File: src/rtl/mem_pkg.sv
// Shared types and constants for the unified-memory arbiter.
package mem_pkg;

  localparam int unsigned BLK_W       = 64;
  localparam int unsigned MEM_LAT_DEF = 4;

  typedef enum logic [2:0] {
    IDLE,
    IREAD,
    DREAD,
    DWRITE,
    DONE
  } state_t;

  typedef enum logic {
    OWN_I = 1'b0,
    OWN_D = 1'b1
  } owner_t;

endpackage

File: src/rtl/mem_arbiter_if.sv
// Requester and memory-command signals of the unified-memory arbiter.
interface mem_arbiter_if
  import mem_pkg::*;
#(
  parameter int unsigned BLK_AW = 14
) ();

  logic              i_req;
  logic [BLK_AW-1:0] i_addr;
  logic              i_rdy;
  logic              d_req;
  logic              d_we;
  logic [BLK_AW-1:0] d_addr;
  logic [BLK_W-1:0]  d_wdata;
  logic              d_rdy;
  logic [BLK_W-1:0]  rd_data;
  logic              mem_re;
  logic              mem_we;
  logic [BLK_AW-1:0] mem_addr;
  logic [BLK_W-1:0]  mem_wdata;
  logic [BLK_W-1:0]  mem_rdata;
  logic              busy;

  // Arbiter side.
  modport slave (
    input  i_req, i_addr, d_req, d_we, d_addr, d_wdata, mem_rdata,
    output i_rdy, d_rdy, rd_data, mem_re, mem_we, mem_addr, mem_wdata, busy
  );

  // Requesters and memory, seen from outside the arbiter.
  modport master (
    output i_req, i_addr, d_req, d_we, d_addr, d_wdata, mem_rdata,
    input  i_rdy, d_rdy, rd_data, mem_re, mem_we, mem_addr, mem_wdata, busy
  );

endinterface

File: src/rtl/mem_arbiter.sv
// Round-robin arbiter sharing a fixed-latency single-ported block memory
// between the I-cache fill controller and the D-cache miss/write-back controller.
module mem_arbiter
  import mem_pkg::*;
#(
  parameter int unsigned MEM_LAT = MEM_LAT_DEF,
  parameter int unsigned BLK_AW  = 14
) (
  input logic          clk,
  input logic          rst,
  mem_arbiter_if.slave bus
);

  localparam int unsigned     CNT_W    = $clog2(MEM_LAT + 1);
  localparam logic [CNT_W-1:0] CNT_LAST = CNT_W'(MEM_LAT - 1);

  state_t             state;
  owner_t             last_grant;
  owner_t             owner;
  logic [CNT_W-1:0]   cnt;
  logic [BLK_AW-1:0]  addr_q;
  logic [BLK_W-1:0]   wdata_q;
  logic [BLK_W-1:0]   rd_data_q;
  logic               i_rdy_q;
  logic               d_rdy_q;
  logic               mem_re_q;
  logic               mem_we_q;
  logic               busy_q;
  logic               grant_d_c;

  // D wins when alone, or on a tie when I was served last.
  assign grant_d_c = bus.d_req && (!bus.i_req || (last_grant == OWN_I));

  always_ff @(posedge clk) begin
    if (rst) begin
      state      <= IDLE;
      last_grant <= OWN_I;
      owner      <= OWN_I;
      cnt        <= '0;
      addr_q     <= '0;
      wdata_q    <= '0;
      rd_data_q  <= '0;
      i_rdy_q    <= 1'b0;
      d_rdy_q    <= 1'b0;
      mem_re_q   <= 1'b0;
      mem_we_q   <= 1'b0;
      busy_q     <= 1'b0;
    end else begin
      i_rdy_q <= 1'b0;
      d_rdy_q <= 1'b0;
      unique case (state)
        IDLE: begin
          if (bus.i_req || bus.d_req) begin
            busy_q <= 1'b1;
            cnt    <= '0;
            if (grant_d_c) begin
              owner      <= OWN_D;
              last_grant <= OWN_D;
              addr_q     <= bus.d_addr;
              if (bus.d_we) begin
                state    <= DWRITE;
                mem_we_q <= 1'b1;
                wdata_q  <= bus.d_wdata;
              end else begin
                state    <= DREAD;
                mem_re_q <= 1'b1;
              end
            end else begin
              owner      <= OWN_I;
              last_grant <= OWN_I;
              addr_q     <= bus.i_addr;
              state      <= IREAD;
              mem_re_q   <= 1'b1;
            end
          end
        end
        IREAD, DREAD, DWRITE: begin
          cnt <= cnt + CNT_W'(1);
          if (cnt == CNT_LAST) begin
            state    <= DONE;
            mem_re_q <= 1'b0;
            mem_we_q <= 1'b0;
            // Read data is only valid in the final command cycle.
            if (state != DWRITE) begin
              rd_data_q <= bus.mem_rdata;
            end
            if (owner == OWN_I) begin
              i_rdy_q <= 1'b1;
            end else begin
              d_rdy_q <= 1'b1;
            end
          end
        end
        DONE: begin
          state  <= IDLE;
          busy_q <= 1'b0;
        end
        default: begin
          state    <= IDLE;
          mem_re_q <= 1'b0;
          mem_we_q <= 1'b0;
          busy_q   <= 1'b0;
        end
      endcase
    end
  end

  assign bus.i_rdy     = i_rdy_q;
  assign bus.d_rdy     = d_rdy_q;
  assign bus.rd_data   = rd_data_q;
  assign bus.mem_re    = mem_re_q;
  assign bus.mem_we    = mem_we_q;
  assign bus.mem_addr  = addr_q;
  assign bus.mem_wdata = wdata_q;
  assign bus.busy      = busy_q;

endmodule

File: src/flat_wrapper.sv
// flat-port wrapper written by rule: the top's interface ports become plain ports
module mem_arbiter_flat import mem_pkg::*;
#(
  parameter int unsigned MEM_LAT = MEM_LAT_DEF,
  parameter int unsigned BLK_AW  = 14
)
  (clk, rst, bus_i_req, bus_i_addr, bus_d_req, bus_d_we, bus_d_addr, bus_d_wdata, bus_mem_rdata, bus_i_rdy, bus_d_rdy, bus_rd_data, bus_mem_re, bus_mem_we, bus_mem_addr, bus_mem_wdata, bus_busy);
  mem_arbiter_if #(.BLK_AW(BLK_AW)) bus_i ();
  input logic clk;
  input logic rst;
  input wire logic [$bits(bus_i.i_req)-1:0] bus_i_req;
  input wire logic [$bits(bus_i.i_addr)-1:0] bus_i_addr;
  input wire logic [$bits(bus_i.d_req)-1:0] bus_d_req;
  input wire logic [$bits(bus_i.d_we)-1:0] bus_d_we;
  input wire logic [$bits(bus_i.d_addr)-1:0] bus_d_addr;
  input wire logic [$bits(bus_i.d_wdata)-1:0] bus_d_wdata;
  input wire logic [$bits(bus_i.mem_rdata)-1:0] bus_mem_rdata;
  output wire logic [$bits(bus_i.i_rdy)-1:0] bus_i_rdy;
  output wire logic [$bits(bus_i.d_rdy)-1:0] bus_d_rdy;
  output wire logic [$bits(bus_i.rd_data)-1:0] bus_rd_data;
  output wire logic [$bits(bus_i.mem_re)-1:0] bus_mem_re;
  output wire logic [$bits(bus_i.mem_we)-1:0] bus_mem_we;
  output wire logic [$bits(bus_i.mem_addr)-1:0] bus_mem_addr;
  output wire logic [$bits(bus_i.mem_wdata)-1:0] bus_mem_wdata;
  output wire logic [$bits(bus_i.busy)-1:0] bus_busy;
  assign bus_i.i_req = bus_i_req;
  assign bus_i.i_addr = bus_i_addr;
  assign bus_i.d_req = bus_d_req;
  assign bus_i.d_we = bus_d_we;
  assign bus_i.d_addr = bus_d_addr;
  assign bus_i.d_wdata = bus_d_wdata;
  assign bus_i.mem_rdata = bus_mem_rdata;
  assign bus_i_rdy = bus_i.i_rdy;
  assign bus_d_rdy = bus_i.d_rdy;
  assign bus_rd_data = bus_i.rd_data;
  assign bus_mem_re = bus_i.mem_re;
  assign bus_mem_we = bus_i.mem_we;
  assign bus_mem_addr = bus_i.mem_addr;
  assign bus_mem_wdata = bus_i.mem_wdata;
  assign bus_busy = bus_i.busy;
  mem_arbiter #(.MEM_LAT(MEM_LAT), .BLK_AW(BLK_AW)) u_core (.clk(clk), .rst(rst), .bus(bus_i));
endmodule
File: config.mk
export PLATFORM = asap7
export DESIGN_NAME = mem_arbiter_flat
export DESIGN_NICKNAME = d
export VERILOG_FILES = /design/src/rtl/mem_pkg.sv /design/src/rtl/mem_arbiter_if.sv /design/src/rtl/mem_arbiter.sv /design/src/flat_wrapper.sv
export SDC_FILE = /design/constraint.sdc
export NUM_CORES = 1
export LEC_CHECK = 0
export ABC_CLOCK_PERIOD_IN_PS = 510
export BUFFER_PORTS_ARGS = -buffer_cell BUFx4_ASAP7_75t_R
export CORE_UTILIZATION = 45
export CORNER = WC
export DETAILED_ROUTE_END_ITERATION = 8
export GPL_TIMING_DRIVEN = 0
export PLACE_DENSITY = 0.84
export SKIP_CTS_REPAIR_TIMING = 1
export SYNTH_ARGS = -nofsm -noshare
export SYNTH_HDL_FRONTEND = slang
export SYNTH_SLANG_ARGS = --single-unit
File: constraint.sdc
# times in ps, capacitances in fF
create_clock -name clk -period 510 [get_ports clk]
set_input_delay 25.5 -clock clk [delete_from_list [all_inputs] [get_ports clk]]
set_output_delay 25.5 -clock clk [all_outputs]
set_load 5 [all_outputs]
File: asap7_excerpts/config.mk
# From asap7/config.mk (excerpt)
# A value set with ?= is a default, which the design's own settings replace.
export DONT_USE_CELLS          = *x1p*_ASAP7* *xp*_ASAP7*
export DONT_USE_CELLS          += SDF* ICG*
export IO_PLACER_H             ?= M4
export IO_PLACER_V             ?= M5
export MIN_ROUTING_LAYER       ?= M2
export MIN_CLK_ROUTING_LAYER   ?= M4
export MAX_ROUTING_LAYER       ?= M7
File: asap7_excerpts/tech.lef
# From asap7/lef/asap7_tech_1x_201209.lef (excerpt)
LAYER M1
  TYPE ROUTING ;
  DIRECTION VERTICAL ;
  PITCH 0.036 ;
  WIDTH 0.018 ;
END M1
LAYER M2
  TYPE ROUTING ;
  DIRECTION HORIZONTAL ;
  WIDTH 0.018 ;
  PITCH 0.045 0.036 ;
END M2
LAYER M3
  TYPE ROUTING ;
  DIRECTION VERTICAL ;
  PITCH 0.036 ;
  WIDTH 0.018 ;
END M3
LAYER M4
  TYPE ROUTING ;
  DIRECTION HORIZONTAL ;
  PITCH 0.048 ;
  WIDTH 0.024 ;
END M4
LAYER M5
  TYPE ROUTING ;
  DIRECTION VERTICAL ;
  PITCH 0.048 ;
  WIDTH 0.024 ;
END M5
LAYER M6
  TYPE ROUTING ;
  DIRECTION HORIZONTAL ;
  PITCH 0.064 ;
  WIDTH 0.032 ;
END M6
LAYER M7
  TYPE ROUTING ;
  DIRECTION VERTICAL ;
  PITCH 0.064 ;
  WIDTH 0.032 ;
  TYPE ROUTING ;
  DIRECTION VERTICAL ;
END M7
# From asap7/lef/asap7sc7p5t_28_R_1x_220121a.lef (excerpt)
SITE asap7sc7p5t
  CLASS CORE ;
  SIZE 0.054 BY 0.270 ;
END asap7sc7p5t
File: asap7_excerpts/setRC.tcl
# From asap7/setRC.tcl (excerpt)
# Resistance in kohm and capacitance in fF, per um of wire. Final timing uses extracted values instead.
set_layer_rc -layer M2 -resistance 4.62311E-02 -capacitance 1.84542E-01
set_layer_rc -layer M3 -resistance 3.63251E-02 -capacitance 1.53955E-01
set_layer_rc -layer M4 -resistance 2.03083E-02 -capacitance 1.89434E-01
set_layer_rc -layer M5 -resistance 1.93005E-02 -capacitance 1.71593E-01
set_layer_rc -layer M6 -resistance 1.18619E-02 -capacitance 1.76146E-01
set_layer_rc -layer M7 -resistance 1.25311E-02 -capacitance 1.47030E-01
set_wire_rc -signal -resistance 3.23151E-02 -capacitance 1.73323E-01
set_wire_rc -clock -resistance 5.13971E-02 -capacitance 1.44549E-01
File: asap7_excerpts/cells.lib
/* Parts of the Liberty data used for synthesis and timing (excerpt, values as in the source). It
   holds, for a selection of cell families, the type with the most total area after synthesis of the
   first run. It also covers part of the worst setup path after layout of the first run. Some of
   that path's arcs have their delay table, with only the index points near the path's slews and
   loads. Of an arc's conditions, only those that set its delay on the path are kept. The other
   tables are samples, cut to their first index points. All files have the units and conditions of
   the first. Everything else is left out. */
/* asap7/lib/NLDM/asap7sc7p5t_INVBUF_RVT_SS_nldm_220122.lib.gz */
library (asap7sc7p5t_INVBUF_RVT_SS_nldm_211120) {
  delay_model : table_lookup;
  capacitive_load_unit (1,ff);
  leakage_power_unit : "1pW";
  time_unit : "1ps";
  voltage_unit : "1V";
  input_threshold_pct_fall : 50;
  input_threshold_pct_rise : 50;
  nom_temperature : 100;
  nom_voltage : 0.63;
  output_threshold_pct_fall : 50;
  output_threshold_pct_rise : 50;
  slew_lower_threshold_pct_fall : 10;
  slew_lower_threshold_pct_rise : 10;
  slew_upper_threshold_pct_fall : 90;
  slew_upper_threshold_pct_rise : 90;
  operating_conditions (PVT_0P63V_100C) {
    process : 1;
    temperature : 100;
    voltage : 0.63;
  }
  lu_table_template (delay_template_7x7_x1) {
    variable_1 : input_net_transition;
    variable_2 : total_output_net_capacitance;
  }
  cell (BUFx12f_ASAP7_75t_R) {
    area : 0.26244;
    pin (Y) {
      direction : output;
      function : "A";
      timing () {
        related_pin : "A";
        timing_sense : positive_unate;
        timing_type : combinational;
        cell_fall (delay_template_7x7_x1) {
          index_1 ("40, 80, 160");
          index_2 ("5.76, 11.52");
          values ( \
            "35.9052, 39.4659", \
            "45.8674, 49.6192", \
            "59.0847, 63.2252" \
          );
        }
      }
    }
    pin (A) {
      direction : input;
      capacitance : 2.17579;
    }
  }
  cell (BUFx3_ASAP7_75t_R) {
    area : 0.08748;
    leakage_power () {
      value : 2828.85;
    }
    pin (Y) {
      direction : output;
      function : "A";
      timing () {
        related_pin : "A";
        timing_sense : positive_unate;
        timing_type : combinational;
        cell_rise (delay_template_7x7_x1) {
          index_1 ("10, 20");
          index_2 ("1.44, 2.88, 5.76");
          values ( \
            "23.3848, 27.1437, 33.8478", \
            "27.1431, 30.8771, 37.5719" \
          );
        }
      }
    }
    pin (A) {
      direction : input;
      capacitance : 0.587707;
    }
  }
  cell (INVx1_ASAP7_75t_R) {
    area : 0.04374;
    leakage_power () {
      value : 707.158;
    }
    pin (Y) {
      direction : output;
      function : "!A";
    }
    pin (A) {
      direction : input;
      capacitance : 0.578766;
    }
  }
}
/* asap7/lib/NLDM/asap7sc7p5t_OA_RVT_SS_nldm_211120.lib.gz */
library (asap7sc7p5t_OA_RVT_SS_nldm_211120) {
  lu_table_template (delay_template_7x7_x1) {
    variable_1 : input_net_transition;
    variable_2 : total_output_net_capacitance;
  }
  power_lut_template (power_template_7x7_x1) {
    variable_1 : input_transition_time;
    variable_2 : total_output_net_capacitance;
  }
  cell (OA211x2_ASAP7_75t_R) {
    area : 0.11664;
    leakage_power () {
      value : 2244.72;
    }
    pin (Y) {
      direction : output;
      function : "(A1 * B * C) + (A2 * B * C)";
      timing () {
        related_pin : "B";
        timing_sense : positive_unate;
        timing_type : combinational;
        when : "(A1 * !A2 * C)";
        cell_rise (delay_template_7x7_x1) {
          index_1 ("20, 40, 80");
          index_2 ("1.44, 2.88");
          values ( \
            "42.9015, 49.4173", \
            "48.0849, 54.5806", \
            "56.939, 63.5229" \
          );
        }
      }
      internal_power () {
        related_pin : "C";
        when : "(!A1 * A2 * B)";
        rise_power (power_template_7x7_x1) {
          index_1 ("5, 10");
          index_2 ("1.44, 2.88");
          values ( \
            "0.144204, 0.147983", \
            "0.143526, 0.147316" \
          );
        }
      }
    }
    pin (A1) {
      direction : input;
      capacitance : 0.452518;
    }
    pin (A2) {
      direction : input;
      capacitance : 0.481403;
    }
    pin (B) {
      direction : input;
      capacitance : 0.364942;
    }
    pin (C) {
      direction : input;
      capacitance : 0.375156;
    }
  }
}
/* asap7/lib/NLDM/asap7sc7p5t_SEQ_RVT_SS_nldm_220123.lib */
library (asap7sc7p5t_SEQ_RVT_SS_nldm_220123) {
  lu_table_template (delay_template_7x7) {
    variable_1 : input_net_transition;
    variable_2 : total_output_net_capacitance;
  }
  power_lut_template (passive_power_template_7x1) {
    variable_1 : input_transition_time;
  }
  cell (DFFHQNx1_ASAP7_75t_R) {
    area : 0.2916;
    leakage_power () {
      value : 3148.24;
    }
    pin (QN) {
      direction : output;
      function : "IQN";
      timing () {
        related_pin : "CLK";
        timing_sense : non_unate;
        timing_type : rising_edge;
        cell_fall (delay_template_7x7) {
          index_1 ("10, 20, 40");
          index_2 ("2.88, 5.76");
          values ( \
            "92.1511, 111.196", \
            "95.7604, 114.813", \
            "102.591, 121.647" \
          );
        }
      }
    }
    pin (CLK) {
      direction : input;
      capacitance : 0.446638;
      internal_power () {
        when : "(!D * !QN)";
        fall_power (passive_power_template_7x1) {
          index_1 ("5, 10, 20");
          values ( \
            "0.451302, 0.449199, 0.445102" \
          );
        }
      }
    }
    pin (D) {
      direction : input;
      capacitance : 0.524726;
    }
    ff (IQN,IQNN) {
      clocked_on : "CLK";
      next_state : "!D";
    }
  }
}
/* asap7/lib/NLDM/asap7sc7p5t_SIMPLE_RVT_SS_nldm_211120.lib.gz */
library (asap7sc7p5t_SIMPLE_RVT_SS_nldm_211120) {
  lu_table_template (delay_template_7x7_x1) {
    variable_1 : input_net_transition;
    variable_2 : total_output_net_capacitance;
  }
  cell (NAND2x1_ASAP7_75t_R) {
    area : 0.08748;
    pin (Y) {
      direction : output;
      function : "(!A) + (!B)";
      timing () {
        related_pin : "B";
        timing_sense : negative_unate;
        timing_type : combinational;
        cell_rise (delay_template_7x7_x1) {
          index_1 ("10, 20, 40, 80");
          index_2 ("0.72, 1.44, 2.88");
          values ( \
            "13.9611, 18.9133, 28.3629", \
            "17.548, 22.3197, 31.8669", \
            "23.1055, 29.3877, 39.2225", \
            "30.7731, 39.3122, 52.6255" \
          );
        }
      }
    }
    pin (A) {
      direction : input;
      capacitance : 0.924899;
    }
    pin (B) {
      direction : input;
      capacitance : 0.924444;
    }
  }
  cell (OR5x1_ASAP7_75t_R) {
    area : 0.11664;
    pin (Y) {
      direction : output;
      function : "(A) + (B) + (C) + (D) + (E)";
      timing () {
        related_pin : "E";
        timing_sense : positive_unate;
        timing_type : combinational;
        cell_fall (delay_template_7x7_x1) {
          index_1 ("10, 20, 40");
          index_2 ("0.72, 1.44, 2.88");
          values ( \
            "71.802, 78.8959, 90.0949", \
            "73.7134, 80.7947, 91.9709", \
            "76.7967, 83.8743, 95.0801" \
          );
        }
      }
    }
    pin (A) {
      direction : input;
      capacitance : 0.483058;
    }
    pin (B) {
      direction : input;
      capacitance : 0.434739;
    }
    pin (C) {
      direction : input;
      capacitance : 0.433194;
    }
    pin (D) {
      direction : input;
      capacitance : 0.434474;
    }
    pin (E) {
      direction : input;
      capacitance : 0.47167;
    }
  }
  cell (XNOR2x1_ASAP7_75t_R) {
    area : 0.17496;
    pin (Y) {
      direction : output;
      function : "(A * B) + (!A * !B)";
      timing () {
        related_pin : "B";
        timing_sense : positive_unate;
        timing_type : combinational;
        when : "A";
        cell_fall (delay_template_7x7_x1) {
          index_1 ("80, 160");
          index_2 ("0.72, 1.44");
          values ( \
            "47.159, 50.9787", \
            "59.9418, 64.0794" \
          );
        }
      }
    }
    pin (A) {
      direction : input;
      capacitance : 1.3931;
    }
    pin (B) {
      direction : input;
      capacitance : 1.40192;
    }
  }
}
======== Word level (Yosys, flattened, before mapping) ========
Index checks and enable logic that the tools add are counted.
word-level totals
  flip-flop bits (word level) ............. 154
  ROM bits ................................ 0
  bits in latches ......................... 0
  memories kept ........................... 0
  input bits .............................. 161
  word-level logic and storage cells ...... 65
  bits in writable memories ............... 0
cells by class
  div/mod/pow operators ................... 0
  shift-type cells ........................ 0
  equality and inequality tests ........... 11
  $lt $le $gt $ge ......................... 0
  reductions and logical operators ........ 16
  $add $sub $neg .......................... 1
  $mul .................................... 0
  multiplexer cells ....................... 22
  bitwise logic cells ..................... 4
operators by type and width
  kind                   number
  $mux W14               1
  $mux W1                12
  $pmux W3 S2            2
  $eq A3 B2 Y1 const B   3
  $mux W3                3
  $reduce_and A2 Y1      4
  $reduce_and A4 Y1      2
  $ne A2 B1 Y1 const B   3
  $pmux W1 S3            2
  $reduce_or A3 Y1       2
  $reduce_and A5 Y1      1
  $not A1 Y1             4
  $add A3 B1 Y3 const B  1
  $eq A3 B1 Y1 const B   1
  $eq A3 B3 Y1 const B   1
  $logic_not A3 Y1       1
  $ne A3 B2 Y1 const B   1
  $ne A3 B3 Y1 const B   1
  $reduce_and A3 Y1      1
  $logic_or A1 B1 Y1     2
  $mux W2                1
  $ne A2 B2 Y1 const B   1
  $pmux W1 S2            1
  $reduce_bool A2 Y1     1
  other kinds (2)        2

======== Logic depth before layout (Yosys ltp) ========
Gate-level depths: netlist of the first run.
  depth after elaboration ................. 6
  depth in mapped cells ................... 8
  depth with buffers taken out ............ 5

======== Least setup slack after synthesis of the first run ========
OpenSTA, ideal clock, no wires.
  path kind ............................... register to register
  from .................................... register u_core.state[1]
  to ...................................... register u_core.rd_data_q[10], in the netlist u_core.bus.rd_data[10]
  setup time .............................. 27.3 ps
  buffers on the path ..................... 3
  path slack .............................. 87.0 ps
  arrival ................................. 395.7 ps
  stages on the path, launching flop included .. 8
  required time ........................... 482.7 ps
  cell sequence ........................... DFFHQNx1 > XNOR2x1 > OR5x1 > BUFx6f > BUFx12f > NAND2x1 > OA211x2 > BUFx3
between the ends
  word-level cells in the longest chain between the ends .. 3
  elaborated cells on any way between the ends .. 6
ends and longest elaborated chain
  item                                          RTL line           text
  start: declaration                            mem_arbiter.sv:17  state_t state;
  start signal: assignment                      mem_arbiter.sv:36  state <= IDLE;
  start signal: assignment                      mem_arbiter.sv:61  state <= DWRITE;
  start signal: assignment                      mem_arbiter.sv:65  state <= DREAD;
  $eq A3 B1 Y1 or $eq A3 B2 Y1 (tied branches)  mem_arbiter.sv:51  unique case (state)
  $reduce_or A3 Y1                              mem_arbiter.sv:51
  $reduce_and A3 Y1 (no source line) *          --
  end signal: assignment                        mem_arbiter.sv:85  rd_data_q <= bus.mem_rdata;
  end: declaration                              mem_arbiter.sv:23  logic [BLK_W-1:0] rd_data_q;
Mark *: on every way between the ends. The rest lies on a longest branch, timed or not.
A chain may end at the register's enable or synchronous reset.

======== Worst setup path after layout of the first run ========
  from .................................... register u_core.state[1]
  to ...................................... register u_core.rd_data_q[20], in the netlist u_core.bus.rd_data[20]
The elaborated chain is that of the path after synthesis.

======== Use of the excerpt's cells after synthesis of the first run ========
cells by type
  cell                           number  total area (um2)
  DFFHQNx1                       154     44.906
  OA211x2                        159     18.546
  BUFx3                          115     10.060
  INVx1                          155     6.780
  NAND2x1                        70      6.124
  BUFx12f                        6       1.575
  XNOR2x1                        1       0.175
  OR5x1                          1       0.117
  types not in the excerpt (19)  205     17.904
  all cells                      866     106.186

======== Worst setup path after layout of the first run, arc by arc ========
With extracted wires. A load is pins plus wire; the timer also models wire resistance, so a delay can differ from the table's value at that load.
start of the path
  path kind ............................... register to register
  launch clock arrival .................... 122.5 ps
arc by arc
  cell      pins     transitions  wire delay to the input (ps)  slew at the input (ps)  load capacitance (fF)  arc delay (ps)  output arrival (ps)
  DFFHQNx1  CLK->QN  rise->fall   0.0                           23.6                    5.43                   113.6           236.1
  XNOR2x1   B->Y     fall->fall   0.4                           81.1                    0.59                   46.6            283.1
  OR5x1     E->Y     fall->fall   0.1                           26.9                    2.70                   91.4            374.6
  BUFx6f    A->Y     fall->fall   0.5                           48.3                    19.38                  52.0            427.1
  BUFx12f   A->Y     fall->fall   3.6                           45.0                    11.10                  39.3            470.1
  NAND2x1   B->Y     fall->rise   3.1                           21.9                    0.90                   19.2            492.4
  OA211x2   B->Y     rise->rise   0.1                           30.8                    0.68                   42.2            534.7
  BUFx3     A->Y     rise->rise   0.1                           17.2                    0.84                   24.5            559.3
at the end point
  arrival ................................. 559.4 ps
  required time ........................... 613.7 ps
  path slack .............................. 54.3 ps

==> flow_summary_export.csv, run 1 <==
group,metric,value,unit
run_status,status,"finished clean",
clocking,cts_tree,"done",
drt,wl_per_cell,1.85,um
drt,first_pass_iters,4,
floorplan,floorplan.initialDensity,0.460,
worst_setup_path,worst_r2r_endpoint,"u_core.bus.rd_data[20]",
worst_setup_path,max_stage_delay,114,ps
drt,vias,8700,
final_layout,n_antenna_cell,0,
worst_setup_path,end_kind,"flop",
drt,wl,2670,um
worst_setup_path,worst_setup_path_start_kind,"flop",
worst_setup_path,ff2ff_setup_slack,54,ps
drt,viasPerCell,6.00,
final_layout,seqCellArea,44.9,um^2
placed_design,gp_congestion,0.551,
worst_setup_path,critical_path_required,614,ps
sta,slew_viol_final,0,
worst_setup_path,crit_type,"flop to flop",
sta,fin_skew,8.96,ps
global_route,grt_pass1_vias,7734,
pwr,max-vdd-ir-drop,0.00186,V
synthesis,ys_warn_count,1,
final_layout,nets,1485,
synthesis,syn_area,106,um^2
clocking,clk_pin_slew_worst_paths,28,ps
synthesis,yosys-top-cells-area,"DFFHQNx1 (42%), OA211x2 (17%), BUFx3 (9.5%)",
worst_setup_path,worstRegToRegCells,7,
worst_setup_path,crit_arrival,559,ps
clocking,cts_sinks,154,
synthesis,syn_avg_cell_area,0.123,um^2
synthesis,ys_types,27,
worst_setup_path,startpoint,"u_core.state[1]",
placed_design,portBuffers,306,
pwr,finalPower,830,uW
run,max_cap_violations,0,
global_route,grt_max_degree,17,
final_layout,final_util,0.678,
final_layout,fill_cells,1001,
global_route,grt.total_usage,0.0996,
clocking,clk_path_buf_depth,2,
placed_design,dpl.hpwl,1950,um
sta,setup-tns-final,0,ps
worst_setup_path,cp_cell_sequence,"XNOR2x1 > OR5x1 > BUFx6f > BUFx12f > NAND2x1 > OA211x2 > BUFx3",
global_route,grt_pass1_wl,3870,um
sta,fin_crit_sh,0.894,
synthesis,ys_ff_latch,154,
sta,hold_violations,0,
synthesis,synthAdderAreaFrac,0,
floorplan,io_pins,308,
synthesis,synthCells,866,
drt,drtIter0Drc,136,
final_layout,multi_input_area,36.5,um^2
floorplan,dieArea,301,um^2
floorplan,die_h,17.4,um
synthesis,synth_top_cell_area_share,0.423,
final_layout,drive_gt1_frac,0.674,
synthesis,synth_xor_area_frac,0.00165,
clocking,clk_latency,124,ps
synthesis,synth-compound-area-share,0.213,
sta,slew_headroom,0.698,
sta,setup_viol,0,
synthesis,yosysTopAreaCell,"DFFHQNx1",
worst_setup_path,cp_max_fo,10,
sta,rsz0062_at_grt,"no",
worst_setup_path,cp-endpoint,"u_core.bus.rd_data[20]",
floorplan,fp.coreArea,231,um^2
clocking,root_buffer,"BUFx4",
pwr,p_per_area,5300,mW/mm^2
drt,drc_errors,0,
synthesis,synthSimpleGateAreaFrac,0.129,
floorplan,die_x,17.4,um
drt,ant_nets,0,
clocking,numCtsBuffers,17,
synthesis,syn_nets,1027,
synthesis,ys_seq_area_frac,0.423,
sta,worst_slew_pin_slew,96.5,ps
sta,fmax,2190,MHz
synthesis,synth_comb_area_leader,"buffers and inverters",
floorplan,num_rows,56,
clocking,htree_levels,4,
global_route,grt_overflow,0,
worst_setup_path,slowest_stage,"DFFHQNx1",
sta,fin_crit,456,ps
worst_setup_path,regToRegStartpoint,"u_core.state[1]",
min_path,hp-class,"input port to flop",
pwr,total_leakage_power,2700,nW
final_layout,areaGrowthSynthToFinish,47.6,%
-- worst max-delay path: cells and delay by family, from the launching register on --
family	cells	cell delay [ps]
xor+xnor	1	47
simple gates	2	111
compound gates	1	42
flops	1	114
buf+inv	3	116
-- metal layers --
| layer | part of all wire | routed length (um) | global-route usage |
|---|---|---|---|
| M7 | 0 | 0 | 0 |
| M2 | 0.36 | 963 | 0.216 |
| M5 | 0.056 | 151 | 0.0434 |
| M3 | 0.46 | 1240 | 0.181 |
| M6 | 0 | 0 | 0 |
| M4 | 0.12 | 321 | 0.0537 |
-- Yosys cell counts --
master	number
INVx2	1
AND2x2	5
OR4x1	2
BUFx2	68
NAND2x1	70
OR5x1	1
OR2x2	65
OAI21x1	3
OA211x2	159
NOR2x1	4
XNOR2x1	1
OA21x2	1
BUFx4f	3
BUFx3	115
AOI211x1	1
BUFx6f	7
AO22x1	1
INVx1	155
AO32x1	1
BUFx12f	6
AND3x1	3
AOI21x1	2
OR3x1	3
AO21x1	31
AO221x1	2
AND4x1	2
DFFHQNx1	154
-- layout make-up --
type | instances | area share
well taps | 112 | 0.0208
multi-input cells | 357 | 0.233
inverters | 156 | 0.0436
clock buffers | 20 | 0.0269
clock inverters | 12 | 0.0139
repair buffers | 439 | 0.261
flip-flops and latches | 154 | 0.286
plain buffers | 199 | 0.115
-- cells by family after synthesis --
| kind of cell | count (synthesis) |
|---|---|
| and+or+nand+nor | 155 |
| AOI/OAI and AO/OA | 201 |
| DFF | 154 |
| buffers and inverters | 355 |
| xor gates and xnor gates | 1 |
-- registers in the layout (all words and copies together), names as in the netlist --
signal                flops
u_core.bus.mem_wdata     64
u_core.bus.rd_data       64
u_core.bus.mem_addr      14
u_core.cnt                3
u_core.state              3
u_core.bus.busy           1
u_core.bus.d_rdy          1
u_core.bus.i_rdy          1
u_core.bus.mem_re         1
u_core.bus.mem_we         1
u_core.last_grant         1
-- metrics by stage --
stage / area (um^2) / worst slack (ps) / instances / hold slack (ps)
floorplan: 106 / 87.0 / 866 / 63.5
global placement: 141 / 60.9 / 1284 / 70.5
detailed placement: 141 / 62.0 / 1284 / 71.3
CTS: 147 / 59.3 / 1316 / -63.0
global route: 157 / 43.5 / 1449 / 2.59
finish: 157 / 54.3 / 1449 / 10.1
-- cells in the final DEF (no fill, tap or decap), types with 18 or more instances in the layout --
cell,netlist,layout
AO21x1,31,31
BUFx10,0,18
BUFx2,68,201
BUFx3,115,115
BUFx4,0,307
DFFHQNx1,154,154
INVx1,155,155
NAND2x1,70,70
OA211x2,159,159
OR2x2,65,65
-- worst min path at each step --
stage                                     endpoint  slack, ps            start  depth (start not counted)
final                     u_core.bus.mem_wdata[20]         10  bus_d_wdata[20]                          4
after floorplan                    u_core.state[1]         63              rst                          2
after global routing      u_core.bus.mem_wdata[20]          3  bus_d_wdata[20]                          4
after detailed placement           u_core.state[1]         71              rst                          2
after CTS                          u_core.state[1]        -63              rst                          2
after global placement             u_core.state[1]         70              rst                          2
-- report_power, final --
part / internal [mW] / switching, mW
clock network: 0.151 / 0.126
logic: 0.133 / 0.0974
registers: 0.314 / 0.00708
Power figures use the tool's default switching activity.
==> run 2, diff against run 1 <==
--- a/config.mk
+++ b/config.mk
@@ -5,13 +5,14 @@
 export SDC_FILE = /design/constraint.sdc
 export NUM_CORES = 1
 export LEC_CHECK = 0
-export ABC_CLOCK_PERIOD_IN_PS = 510
+export ABC_CLOCK_PERIOD_IN_PS = 540
 export BUFFER_PORTS_ARGS = -buffer_cell BUFx4_ASAP7_75t_R
 export CORE_UTILIZATION = 45
 export CORNER = WC
 export DETAILED_ROUTE_END_ITERATION = 8
 export GPL_TIMING_DRIVEN = 0
 export PLACE_DENSITY = 0.84
+export SETUP_SLACK_MARGIN = 10.0
 export SKIP_CTS_REPAIR_TIMING = 1
 export SYNTH_ARGS = -nofsm -noshare
 export SYNTH_HDL_FRONTEND = slang
==> constraint.sdc (replaced) <==
# times in ps, capacitances in fF
create_clock -name clk -period 540 [get_ports clk]
set_input_delay 27 -clock clk [delete_from_list [all_inputs] [get_ports clk]]
set_output_delay 27 -clock clk [all_outputs]
set_load 5 [all_outputs]
==> run 2 against run 1 <==
- cell area is the same
- sequential power shrank 6%
- cell count is the same
- power shrank 5.6%
- global-route usage is the same
- largest cell class unchanged
==> flow_summary_export.csv, run 2 (synthesis gave the netlist of run 1 again) <==
group,metric,value,unit
run_status,status,"finished clean",
clocking,cts_tree,"done",
worst_setup_path,crit_type,"flop to flop",
floorplan,io_pins,308,
worst_setup_path,crit_arrival,560,ps
drt,vias,8694,
sta,fin_crit_sh,0.845,
worst_setup_path,worst_setup_path_start_kind,"flop",
placed_design,dp_slack,92.0,ps
final_layout,layout_common_cells,"BUFx4 (307), BUFx2 (201), OA211x2 (159)",
global_route,grt_util_m2,0.216,
drt,viasPerCell,6.00,
sta,worst_slew_pin_slew,99.1,ps
global_route,grt_pass1_wl,3870,um
pwr,p_per_area,5000,mW/mm^2
floorplan,floorplan.initialDensity,0.460,
drt,first_pass_iters,4,
sta,hold_violations,0,
clocking,numCtsBuffers,17,
run,max_cap_violations,0,
sta,fin_crit,456,ps
floorplan,num_rows,56,
clocking,clk_latency,124,ps
worst_setup_path,cp_max_fo,10,
worst_setup_path,cp_cell_sequence,"XNOR2x1 > OR5x1 > BUFx6f > BUFx12f > NAND2x1 > OA211x2 > BUFx3",
clocking,root_buffer,"BUFx4",
global_route,grt_max_degree,17,
drt,wl,2670,um
final_layout,drive_gt1_frac,0.674,
sta,rsz0062_at_grt,"no",
worst_setup_path,critical_path_required,644,ps
min_path,hp-class,"input port to flop",
clocking,clk_path_buf_depth,2,
final_layout,final_common_cell,"BUFx4",
drt,drc_errors,0,
drt,wl_per_cell,1.84,um
final_layout,fill_cells,1001,
global_route,top_usage_layer,"M2",
clocking,htree_levels,4,
sta,setup_viol,0,
final_layout,areaGrowthSynthToFinish,47.6,%
pwr,total_leakage_power,2700,nW
final_layout,nets,1485,
sta,fmax,2190,MHz
pwr,max-vdd-ir-drop,0.00176,V
global_route,grt.total_usage,0.0996,
floorplan,dieArea,301,um^2
drt,drtIter0Drc,142,
sta,slew_headroom,0.690,
clocking,clk_pin_slew_worst_paths,26,ps
placed_design,portBuffers,306,
worst_setup_path,slowest_stage,"DFFHQNx1",
global_route,grt_overflow,0,
floorplan,die_x,17.4,um
worst_setup_path,end_kind,"flop",
sta,slew_viol_final,0,
worst_setup_path,max_stage_delay,114,ps
sta,setup_ws,83.7,ps
floorplan,fp.coreArea,231,um^2
placed_design,dpl.hpwl,1950,um
sta,setup-tns-final,0,ps
drt,ant_nets,0,
final_layout,n_antenna_cell,0,
sta,fin_skew,8.96,ps
global_route,grt_use_m4,0.0537,
global_route,grt_pass1_vias,7734,
clocking,cts_sinks,154,
global_route,grt_util_m3,0.181,
floorplan,die_h,17.4,um
placed_design,gp_congestion,0.551,
==> run 2: cell counts in the layout (fill, tap and decap cells not counted) <==
Identical to the previous run, type by type.
==> run 2: cell type report <==
| type | count | area, um^2 | share of cell area |
|---|---|---|---|
| Timing Repair Buffer | 439 | 40.9 | 0.261 |
| Multi-Input combinational cell | 357 | 36.5 | 0.233 |
| Clock inverter | 12 | 2.17 | 0.0139 |
| Buffer | 199 | 18.0 | 0.115 |
| Clock buffer | 20 | 4.21 | 0.0269 |
| Tap cell | 112 | 3.27 | 0.0208 |
| Sequential cell | 154 | 44.9 | 0.286 |
| Inverter | 156 | 6.84 | 0.0436 |
==> run 2: critical path, delay by kind of cell, from the launching register on <==
family | cells | cell delay [ps]
xor+xnor | 1 | 47
buf+inv | 3 | 116
flops | 1 | 114
compound gates | 1 | 42
simple gates | 2 | 111
==> run 2: final timing paths <==
path,from,endpoint,slack [ps],depth (start not counted)
worst max register to register,u_core.state[1],u_core.bus.rd_data[20],84,7
worst min register to register,u_core.bus.mem_we,u_core.bus.mem_we,99,2
worst max-delay path,u_core.state[1],u_core.bus.rd_data[20],84,7
worst min-delay path,rst,u_core.cnt[2],1,5
==> run 2: layer usage <==
layer | share of wire | wire length (um)
M3 | 0.46 | 1230
M6 | 0 | 0
M7 | 0 | 0
M4 | 0.12 | 313
M5 | 0.057 | 151
M2 | 0.36 | 972
==> run 2: report_power, final <==
part,internal [mW],switching [mW],total [mW]
Combinational,0.125,0.0919,0.219
Sequential,0.296,0.00669,0.303
Clock,0.142,0.119,0.262
Total,0.564,0.218,0.784
==> run 2: through the flow <==
stage               utilization  hold slack (ps)  area (um^2)  std cells  power (mW)
global placement          0.609             72.0          141       1284       0.516
finish                    0.678             1.47          157       1449       0.784
detailed placement        0.609             72.8          141       1284       0.517
global route              0.678            -1.15          157       1449       0.804
CTS                       0.636            -61.5          147       1316       0.774
floorplan                     -             65.0          106        866       0.451
==> run 3, diff against run 2 <==
--- a/config.mk
+++ b/config.mk
@@ -5,7 +5,7 @@
 export SDC_FILE = /design/constraint.sdc
 export NUM_CORES = 1
 export LEC_CHECK = 0
-export ABC_CLOCK_PERIOD_IN_PS = 540
+export ABC_CLOCK_PERIOD_IN_PS = 450
 export BUFFER_PORTS_ARGS = -buffer_cell BUFx4_ASAP7_75t_R
 export CORE_UTILIZATION = 45
 export CORNER = WC
==> constraint.sdc (replaced) <==
# times in ps, capacitances in fF
create_clock -name clk -period 450 [get_ports clk]
set_input_delay 22.5 -clock clk [delete_from_list [all_inputs] [get_ports clk]]
set_output_delay 22.5 -clock clk [all_outputs]
set_load 5 [all_outputs]
==> run 3 against run 2 <==
- global-route usage unchanged
- via count up 2.2%
- die area unchanged
- worst setup slack worse by 80 ps
- register-to-register slack worse by 80 ps
- cell count up 0.76%
==> flow_summary_export.csv, run 3 (synthesis gave the netlist of run 1 again) <==
group,metric,value,unit
run_status,status,"finished clean",
sta,fin_skew,8.66,ps
sta,hold_violations,0,
sta,setup_viol,0,
drt,ant_nets,0,
drt,wl,2800,um
floorplan,die_x,17.4,um
drt,vias,8884,
sta,rsz0062_at_grt,"yes",
pwr,power_switching,263,uW
floorplan,io_pins,308,
pwr,total_leakage_power,2790,nW
worst_setup_path,cp_cell_sequence,"BUFx3 > AND4x1 > OA211x2 > BUFx6f > BUFx12f > OR2x2 > OA211x2 > BUFx3",
pwr,pwr-share-seq,0.384,
drt,drtIter0Drc,151,
global_route,grt_pass1_wl,3870,um
final_layout,areaGrowthSynthToFinish,50.8,%
drt,wl_m3,1320,um
drt,wirelength_m2,997,um
floorplan,die_h,17.4,um
worst_setup_path,worst_setup_path_start_kind,"flop",
final_layout,fill_cells,954,
drt,viasPerCell,6.08,
floorplan,floorplan.initialDensity,0.460,
worst_setup_path,cp_max_fo,10,
pwr,p_per_area,5920,mW/mm^2
worst_setup_path,crit_arrival,564,ps
clocking,cts_sinks,154,
drt,wl_per_cell,1.92,um
clocking,root_buffer,"BUFx4",
placed_design,dpl.hpwl,1950,um
final_layout,final_common_cell,"BUFx4",
min_path,hp-class,"input port to flop",
final_layout,drive_gt1_frac,0.693,
worst_setup_path,critPathBufInv,4,
floorplan,fp.coreArea,231,um^2
global_route,grt_pass1_vias,7734,
clocking,numCtsBuffers,17,
sta,setup-tns-final,0,ps
final_layout,final_cells,1460,
drt,route.m4.wl,327,um
global_route,grt_overflow,0,
worst_setup_path,critical_path_required,567,ps
placed_design,place_area,141,um^2
floorplan,dieArea,301,um^2
placed_design,placedCellCount,1284,
pwr,p_int,683,uW
pwr,power.share.clock,0.330,
drt,first_pass_iters,4,
sta,fmax,2240,MHz
run,max_cap_violations,0,
final_layout,stdcell_area,160,um^2
floorplan,num_rows,56,
final_layout,layout_common_cells,"BUFx4 (307), BUFx2 (209), OA211x2 (159)",
sta,fin_crit,446,ps
placed_design,portBuffers,306,
sta,slew_headroom,0.719,
sta,slew_viol_final,0,
final_layout,nets,1496,
sta,fin_crit_sh,0.992,
pwr,switching_share,0.277,
drt,drc_errors,0,
clocking,clk_path_buf_depth,2,
placed_design,gp_congestion,0.551,
pwr,combPwrFrac,0.286,
worst_setup_path,crit_family,"buffers and inverters",
pwr,max-vdd-ir-drop,0.00230,V
clocking,cts_tree,"done",
worst_setup_path,max_stage_delay,106,ps
global_route,grt_max_degree,17,
worst_setup_path,end_kind,"flop",
global_route,grt.total_usage,0.0996,
worst_setup_path,slowest_stage,"DFFHQNx1",
clocking,clk_latency,124,ps
clocking,clk_pin_slew_worst_paths,26,ps
sta,worst_slew_pin_slew,90.0,ps
worst_setup_path,crit_type,"flop to flop",
final_layout,n_antenna_cell,0,
sta,hold_slack,7.09,ps
clocking,htree_levels,4,
-- run 3: changes by cell type in the layout (fill, tap and decap cells not counted), moves of 4 or more --
cell     previous run  this run
NAND2x2             0        21
BUFx6f              7        11
NAND2x1            70        49
BUFx3             115       108
BUFx12f             6        12
BUFx2             201       209
-- run 3: power groups by stage --
stage,registers (mW),logic (mW),clock network (mW)
floorplan,0.374,0.167,0
global placement,0.375,0.244,0
detailed placement,0.375,0.245,0
CTS,0.364,0.246,0.318
global route,0.365,0.282,0.327
finish,0.364,0.271,0.313
-- run 3: through the flow --
stage / util / total power, mW / setup WS [ps]
after floorplan: - / 0.541 / 27.0
after global placement: 0.609 / 0.619 / 0.926
after detailed placement: 0.609 / 0.620 / 1.97
after CTS: 0.636 / 0.928 / -0.656
after global routing: 0.693 / 0.973 / -6.20
final: 0.693 / 0.949 / 3.53
-- run 3: worst paths after layout --
| check | from | endpoint | slack [ps] | depth (start not counted) |
|---|---|---|---|---|
| max | u_core.state[1] | u_core.bus.mem_wdata[47] | 4 | 8 |
| min | bus_mem_rdata[39] | u_core.bus.rd_data[39] | 7 | 4 |
| max reg2reg | u_core.state[1] | u_core.bus.mem_wdata[47] | 4 | 8 |
| min reg2reg | u_core.bus.mem_we | u_core.bus.mem_we | 100 | 2 |
-- run 3: tightest hold or removal path: cells and delay by family --
family                 cells  cell delay, ps
buffers and inverters      3              71
AOI/OAI and AO/OA          1              36
-- run 3: area by class of cell --
cell class / count / area, um^2 / area share
sequential: 154 / 44.9 / 0.280
clock buffer: 20 / 4.21 / 0.0263
inverter: 156 / 6.85 / 0.0428
clock inverter: 12 / 2.17 / 0.0136
buffer: 187 / 17.8 / 0.111
timing repair buffer: 462 / 43.2 / 0.270
multi-input combinational: 357 / 37.7 / 0.235
tap: 112 / 3.27 / 0.0204
-- run 3: per-layer routing --
metal  up-vias  track usage
M1        3575            -
M2        4541        0.216
M3         592        0.181
M4         174       0.0537
M5           2       0.0434
M6           0            0
M7           -            0
